--- src/rtl/gate_array_pipe_if.sv ---
// +----------------------------------------------------------------------------+
// | gate_array_pipe_if                                                         |
// | Operand-side and result-side valid/ready bundle for gate_array_pipe.       |
// | Rev 1.0                                                                    |
// +----------------------------------------------------------------------------+
`default_nettype none

interface gate_array_pipe_if #(
   parameter int WIDTH  = 8,
   parameter int NUM_IN = 2
);
   logic                    in_valid;
   logic                    in_ready;
   logic [2:0]              mode;
   logic [NUM_IN*WIDTH-1:0] a_bus;
   logic [WIDTH-1:0]        y;
   logic                    out_valid;
   logic                    out_ready;
   logic                    zero_flag;
   logic                    err;

   modport master (
      output in_valid, mode, a_bus, out_ready,
      input  in_ready, y, out_valid, zero_flag, err
   );

   modport slave (
      input  in_valid, mode, a_bus, out_ready,
      output in_ready, y, out_valid, zero_flag, err
   );
endinterface

`default_nettype wire

--- src/rtl/gate_array_pipe.sv ---
// +----------------------------------------------------------------------------+
// | gate_array_pipe                                                            |
// | Bitwise gate reduction over NUM_IN lanes feeding a 2-entry output buffer.  |
// | Optional statistics counters under macro GATE_STATS_EN.                    |
// | Rev 1.0                                                                    |
// +----------------------------------------------------------------------------+
`default_nettype none

module gate_array_pipe #(
   parameter int WIDTH  = 8,
   parameter int NUM_IN = 2,
   parameter int CNT_W  = 16
) (
   input  wire              clk,
   input  wire              rst,
   gate_array_pipe_if.slave bus
`ifdef GATE_STATS_EN
   ,
   output logic [CNT_W-1:0] op_count,
   output logic [CNT_W-1:0] nor_zero_count
`endif
);

   localparam int ENTRY_W = WIDTH + 2;

   typedef enum logic [1:0] {
      EMPTY = 2'd0,
      ONE   = 2'd1,
      TWO   = 2'd2
   } state_t;

   state_t             state;
   state_t             state_next;
   logic [ENTRY_W-1:0] head;
   logic [ENTRY_W-1:0] tail;
   logic [WIDTH-1:0]   red_and;
   logic [WIDTH-1:0]   red_or;
   logic [WIDTH-1:0]   red_xor;
   logic [WIDTH-1:0]   result;
   logic               illegal;
   logic [ENTRY_W-1:0] entry;
   logic               accept;
   logic               pop;

   // in_ready is a pure decode of the state register, so out_ready never
   // reaches it combinationally.
   assign bus.in_ready  = (state != TWO);
   assign bus.out_valid = (state != EMPTY);
   assign bus.y         = head[WIDTH-1:0];
   assign bus.zero_flag = head[WIDTH];
   assign bus.err       = head[WIDTH+1];

   assign accept = bus.in_valid && bus.in_ready;
   assign pop    = bus.out_valid && bus.out_ready;

   always_comb begin
      red_and = bus.a_bus[WIDTH-1:0];
      red_or  = bus.a_bus[WIDTH-1:0];
      red_xor = bus.a_bus[WIDTH-1:0];
      for (int k = 1; k < NUM_IN; k++) begin
         red_and = red_and & bus.a_bus[k*WIDTH +: WIDTH];
         red_or  = red_or  | bus.a_bus[k*WIDTH +: WIDTH];
         red_xor = red_xor ^ bus.a_bus[k*WIDTH +: WIDTH];
      end
   end

   always_comb begin
      result  = '0;
      illegal = 1'b0;
      case (bus.mode)
         3'd0:    result = red_and;
         3'd1:    result = red_or;
         3'd2:    result = ~red_and;
         3'd3:    result = ~red_or;
         3'd4:    result = red_xor;
         3'd5:    result = ~red_xor;
         3'd6:    result = ~bus.a_bus[WIDTH-1:0];
         default: illegal = 1'b1;
      endcase
      entry = {illegal, (result == '0), result};
   end

   always_comb begin
      state_next = state;
      case (state)
         EMPTY:   if (accept) state_next = ONE;
         ONE: begin
            if (accept && !pop)      state_next = TWO;
            else if (pop && !accept) state_next = EMPTY;
         end
         TWO:     if (pop) state_next = ONE;
         default: state_next = EMPTY;
      endcase
   end

   always_ff @(posedge clk) begin
      if (rst) begin
         state <= EMPTY;
         head  <= '0;
         tail  <= '0;
      end else begin
         state <= state_next;
         case (state)
            EMPTY: if (accept) head <= entry;
            ONE: begin
               if (accept && pop) head <= entry;
               else if (accept)   tail <= entry;
            end
            TWO:   if (pop) head <= tail;
            default: ;
         endcase
      end
   end

`ifdef GATE_STATS_EN
   always_ff @(posedge clk) begin
      if (rst) begin
         op_count       <= '0;
         nor_zero_count <= '0;
      end else if (accept) begin
         if (op_count != {CNT_W{1'b1}})
            op_count <= op_count + 1'b1;
         if ((bus.mode == 3'd3) && (result == '0) &&
             (nor_zero_count != {CNT_W{1'b1}}))
            nor_zero_count <= nor_zero_count + 1'b1;
      end
   end
`endif

endmodule

`default_nettype wire

--- src/flat_wrapper.sv ---
// flat-port wrapper written by rule: the top's interface ports become plain ports
module gate_array_pipe_flat 
#(
   parameter int WIDTH  = 8,
   parameter int NUM_IN = 2,
   parameter int CNT_W  = 16
)
  (clk, rst, bus_in_valid, bus_mode, bus_a_bus, bus_out_ready, bus_in_ready, bus_y, bus_out_valid, bus_zero_flag, bus_err);
  gate_array_pipe_if #(.WIDTH(WIDTH), .NUM_IN(NUM_IN)) bus_i ();
  input  wire clk;
  input  wire rst;
  input wire logic [$bits(bus_i.in_valid)-1:0] bus_in_valid;
  input wire logic [$bits(bus_i.mode)-1:0] bus_mode;
  input wire logic [$bits(bus_i.a_bus)-1:0] bus_a_bus;
  input wire logic [$bits(bus_i.out_ready)-1:0] bus_out_ready;
  output wire logic [$bits(bus_i.in_ready)-1:0] bus_in_ready;
  output wire logic [$bits(bus_i.y)-1:0] bus_y;
  output wire logic [$bits(bus_i.out_valid)-1:0] bus_out_valid;
  output wire logic [$bits(bus_i.zero_flag)-1:0] bus_zero_flag;
  output wire logic [$bits(bus_i.err)-1:0] bus_err;
  assign bus_i.in_valid = bus_in_valid;
  assign bus_i.mode = bus_mode;
  assign bus_i.a_bus = bus_a_bus;
  assign bus_i.out_ready = bus_out_ready;
  assign bus_in_ready = bus_i.in_ready;
  assign bus_y = bus_i.y;
  assign bus_out_valid = bus_i.out_valid;
  assign bus_zero_flag = bus_i.zero_flag;
  assign bus_err = bus_i.err;
  gate_array_pipe #(.WIDTH(WIDTH), .NUM_IN(NUM_IN), .CNT_W(CNT_W)) u_core (.clk(clk), .rst(rst), .bus(bus_i));
endmodule
--- config.mk ---
export PLATFORM = ihp-sg13g2
export DESIGN_NAME = gate_array_pipe_flat
export DESIGN_NICKNAME = d
export VERILOG_FILES = /design/src/rtl/gate_array_pipe_if.sv /design/src/rtl/gate_array_pipe.sv /design/src/flat_wrapper.sv
export SDC_FILE = /design/constraint.sdc
export NUM_CORES = 1
export LEC_CHECK = 0
export BUFFER_PORTS_ARGS = -buffer_cell sg13g2_buf_2
export CAP_MARGIN = 20
export CORE_MARGIN = 20
export CORE_UTILIZATION = 50
export CTS_CLUSTER_SIZE = 4
export DETAILED_ROUTE_END_ITERATION = 12
export HOLD_SLACK_MARGIN = 0.05
export PLACE_DENSITY = 0.76
export SLEW_MARGIN = 5
export SYNTH_ARGS = -nofsm -noshare
export SYNTH_HDL_FRONTEND = slang
export SYNTH_SLANG_ARGS = --single-unit
--- constraint.sdc ---
create_clock -name clk -period 2.85 [get_ports clk]
set_input_delay 0.1425 -clock clk [delete_from_list [all_inputs] [get_ports clk]]
set_output_delay 0.1425 -clock clk [all_outputs]
set_load 0.1 [all_outputs]
* Yosys cells after proc, flatten, opt, wreduce, memory -nomap -nowiden *
Index checks and enable logic that the tools add are counted.

operators by class
  add/subtract/negate cells = 0
  multipliers = 0
  div/mod/pow operators = 0
  order comparisons = 0
  equal/unequal tests = 13
  shifts and indexed selects = 0
  mux-type cells = 11
  bitwise operators = 8
  reduce and logical (&&, ||, !) cells = 16

operator list
  kind                count
  $pmux 8 s7          1
  $not 8->8           4
  $mux 10             3
  $pmux 10 s3         1
  $eq 3x3->1 const B  3
  $and 8x8->8         1
  $logic_not 8->1     1
  $mux 2              4
  $or 8x8->8          1
  $xor 8x8->8         1
  $reduce_or 7->1     1
  $eq 3x2->1 const B  2
  $ne 2x1->1 const B  3
  $pmux 2 s3          1
  $reduce_and 3->1    2
  $logic_and 1x1->1   5
  $reduce_and 4->1    1
  $eq 3x1->1 const B  1
  $logic_not 3->1     1
  $ne 3x1->1 const B  1
  $reduce_bool 3->1   1
  $eq 2x1->1 const B  1
  $eq 2x2->1 const B  1
  $logic_not 1->1     2
  5 further kinds     5

word-level totals
  bits in registers = 22
  latch bits = 0
  bits in writable memories = 0
  bits in read-only memories = 0
  output and inout bits = 12
  memories = 0

* Depth between registers and ports, before layout *
  word-level depth = 7
  depth in mapped cells = 9

* Worst setup path after synthesis *
Ideal clock, no wire load.

  path kind = input -> register
  start = input port bus_mode[1]
  end = register u_core.head[8]
  setup time = 139 ps
  data arrival time = 1083 ps
  path slack = 1628 ps
  stages on the path = 9
  buffers on the path = 3
  cell sequence = buf_8 -> or2_1 -> buf_8 -> buf_16 -> a21oi_2 -> a221oi_1 -> nand4_1 -> or4_1 -> a221oi_1

on the way
  cells in the longest elaborated chain, start to end = 5

ends and longest elaborated chain
  what                                line                                            RTL
  start: declaration                  flat_wrapper.sv:13                              input wire logic [$bits(bus_i.mode)-1:0] bus_mode;
  $eq 3x3->1 (tied with other cells)  gate_array_pipe.sv:70                           case (bus.mode)
  $pmux 8 s7 *                        gate_array_pipe.sv:70
  $logic_not 8->1 *                   gate_array_pipe.sv:80                           entry = {illegal, (result == '0), result};
  $mux 10 (on tied branches)          gate_array_pipe.sv:106, gate_array_pipe.sv:104
  $pmux 10 s3 *                       gate_array_pipe.sv:103                          case (state)
  end signal: assignment              gate_array_pipe.sv:104                          EMPTY: if (accept) head <= entry;
  end signal: assignment              gate_array_pipe.sv:106                          if (accept && pop) head <= entry;
  end signal: assignment              gate_array_pipe.sv:109                          TWO: if (pop) head <= tail;
  end: declaration                    gate_array_pipe.sv:34                           logic [ENTRY_W-1:0] head;

Mark *: on every way between the ends. The rest lies on a longest branch, timed or not. The select of a mux whose other input is x is not followed.
A chain may end at the register's enable or synchronous reset.

* Worst setup path after layout *
  start = input port bus_mode[2]
  end = register u_core.head[8]

Same word-level chain as after synthesis.

==> flow_summary.toml <==
[global_routing]
antenna_found_initial = 0
grt-ovfl-total = 0
grt_max_degree = 9
grtUsageTotal_pct = 6.06
grt_pass1_vias = 1640
grt_first_pass_wirelength_um = 9730

[setup_path]
cpPeakStageDelay_ns = 0.30
worstPathRequired_ns = 2.90
start_kind = "input port"
cp_cell_sequence = "buf_2, buf_1, nand2b_1, o21ai_1, a221oi_1, nand4_1, or4_1, a221oi_1"
cpMaxStageDelayCell = "a221oi_1"
worstPathArrival_ns = 1.50
path_class = "input port to flip-flop"
cp-end-kind = "flip-flop"
path_max_fanout = 8
cpMostUsedCell = "a221oi_1"

[sta]
period_share_pct = 51.0
setup_tns_ns = 0
timing.clock.skew_ns = 0.00426
maxSlewViolCount = 0
max_freq_ghz = 0.687
min_period_ns = 1.45
report.final.hold_viol_count = 0
finalSetupViolations = 0
drv_fanout = 0
rsz0062_at_grt = "false"
relSlewSlack_pct = 85.3
tightestPinTransition_ns = 0.369

[floorplan]
fp.dieW_um = 118
rows = 19
coreArea_um2 = 5550
floorplan.initialDensity_pct = 54.6
die-area_um2 = 13900
ios = 35
tapCellCount = 0
fp.dieH_um = 118

[power_and_ir_drop]
p_leak_uw = 0.141
ir_worst_vdd_mv = 2.10
power_density_nw_per_um2 = 209

[drt]
avgRoutedWirePerCell_um = 20.1
drt_iter0_drc = 117
vias_per_cell = 5.63
vias = 1632
wl_um = 5840
ant_nets = 0
route.detailed.drc = 0
first_pass_iters = 4

[final_layout]
fin_nets = 313
diodes = 0
finalInstanceArea_um2 = 3490
drive_above_1_share_pct = 14.1
synthToLayoutAreaGrowth_pct = 15.2

[clock_tree]
root_buffer = "buf_4"
cts_htree_levels = 2
hold_buffers = 0
cts.path.max_buffers = 2
cts_sinks = 22
cts_tree = "built"
clkTransAtPathRegs_ns = 0.05
cts_made_buffers = 5
ctsResizeCount = 0
insertion_delay_ns = 0.19
post-cts-setup-buffers = 0

[yosys]
synth.most_common_cell = "a21oi_1"
syn_area_per_cell_um2 = 13.4
netlist_area_um2 = 3030
synthDistinctLibCells = 26
syn_inst = 226
yosysTopAreaCell = "dfrbpq_1"
ys_warn_count = 1
synth.top_cell.area_share_pct = 35.6
yosys-top-cells-area = "dfrbpq_1 (36%), a21oi_1 (12%), nand3_1 (7.2%)"
synth.top_cells.by_count = "a21oi_1 (39), nand2_1 (24), nand3_1 (24), nor2_1 (23), dfrbpq_1 (22)"
ys.flop_type = "dfrbpq_1"
synth_seq_cells = 22
synth_sequential_area_ratio_pct = 35.6

[placement]
portBuffers = 34
dpl_cell_area_um2 = 3400
hpwl_um = 4760
gp_congestion = 0.486

[status]
status = "finished, final reports clean"

[min_path]
hp-class = "input port to flip-flop"

[run]
drv_cap = 0
[worst max-delay path, delay by kind of cell]
family / cells / cell delay [ns]
buffers and inverters: 2 / 0.22
AND/OR/NAND/NOR: 3 / 0.51
AO/OA/AOI/OAI: 3 / 0.63
[logic make-up after synthesis]
logic type	after synthesis	share of synthesized area, %
flops	22	35.6
other cells	1	0.240
simple gates	132	39.1
buf+inv	18	7.49
compound gates	53	17.6
[path summary, 6_finish.rpt]
path                            slack [ns]             end  depth (start not counted)       startpoint
worst max-delay path                  1.40  u_core.head[8]                          8      bus_mode[2]
worst min-delay path                   0.1  u_core.head[5]                          2              rst
worst max register to register        1.54  u_core.head[4]                          6  u_core.state[1]
worst min register to register        0.29  u_core.head[5]                          2   u_core.head[5]
[per-stage QoR]
stage / hold WS, ns / std cells / worst slack, ns / power [µW] / util (%)
after CTS: 0.0905 / 290 / 1.42 / 734 / 62.8
final: 0.0957 / 290 / 1.40 / 729 / 62.8
after global routing: 0.0854 / 290 / 1.21 / 761 / 62.8
after global placement: 0.283 / 283 / 1.29 / 597 / 61.3
after detailed placement: 0.287 / 283 / 1.23 / 600 / 61.3
after floorplan: 0.200 / 247 / 1.63 / 564 / -
[report_power, final]
group | internal [µW] | switching (µW) | total [µW]
combinational | 48.9 | 106 | 155
sequential | 435 | 5.00 | 440
clock | 66.8 | 67.6 | 134
[routing by layer]
layer	vias up	share of wire (%)	routed length (µm)	track usage [%]
Metal1	921	-	-	-
Metal2	675	57	3350	16.6
Metal3	36	41	2390	8.65
Metal4	0	1.8	108	0
Metal5	-	0	0	0
[layout by cell type (no fill, tap or decap)]
master and count:
nand3b_1 4, buf_4 5, o21ai_1 4, a221oi_1 8, a21oi_2 1, nand2_1 24, nand4_1 11, buf_1 18
a21oi_1 39, or3_1 7, and2_1 2, nor3_1 4, or4_1 1, tiehi 22, nor2_1 23, or2_1 13
nor2b_1 3, inv_1 4, dfrbpq_1 22, a21o_1 1, nand2b_2 1, nand2b_1 15, nand3_1 24, buf_2 34
[state kept, by name (all words and copies together), names as in the netlist]
signal and flops:
u_core.head 10, u_core.state 2, u_core.tail 10
[layout make-up]
type / count / area (µm²)
Timing Repair Buffer: 52 / 439
Multi-Input combinational cell: 185 / 1720
Inverter: 2 / 10.9
Clock inverter: 2 / 10.9
Tie cell: 22 / 160
Sequential cell: 22 / 1080
Clock buffer: 5 / 72.6
Fill cell: 313 / 2060
No activity file was read; power rests on OpenSTA's default activity.
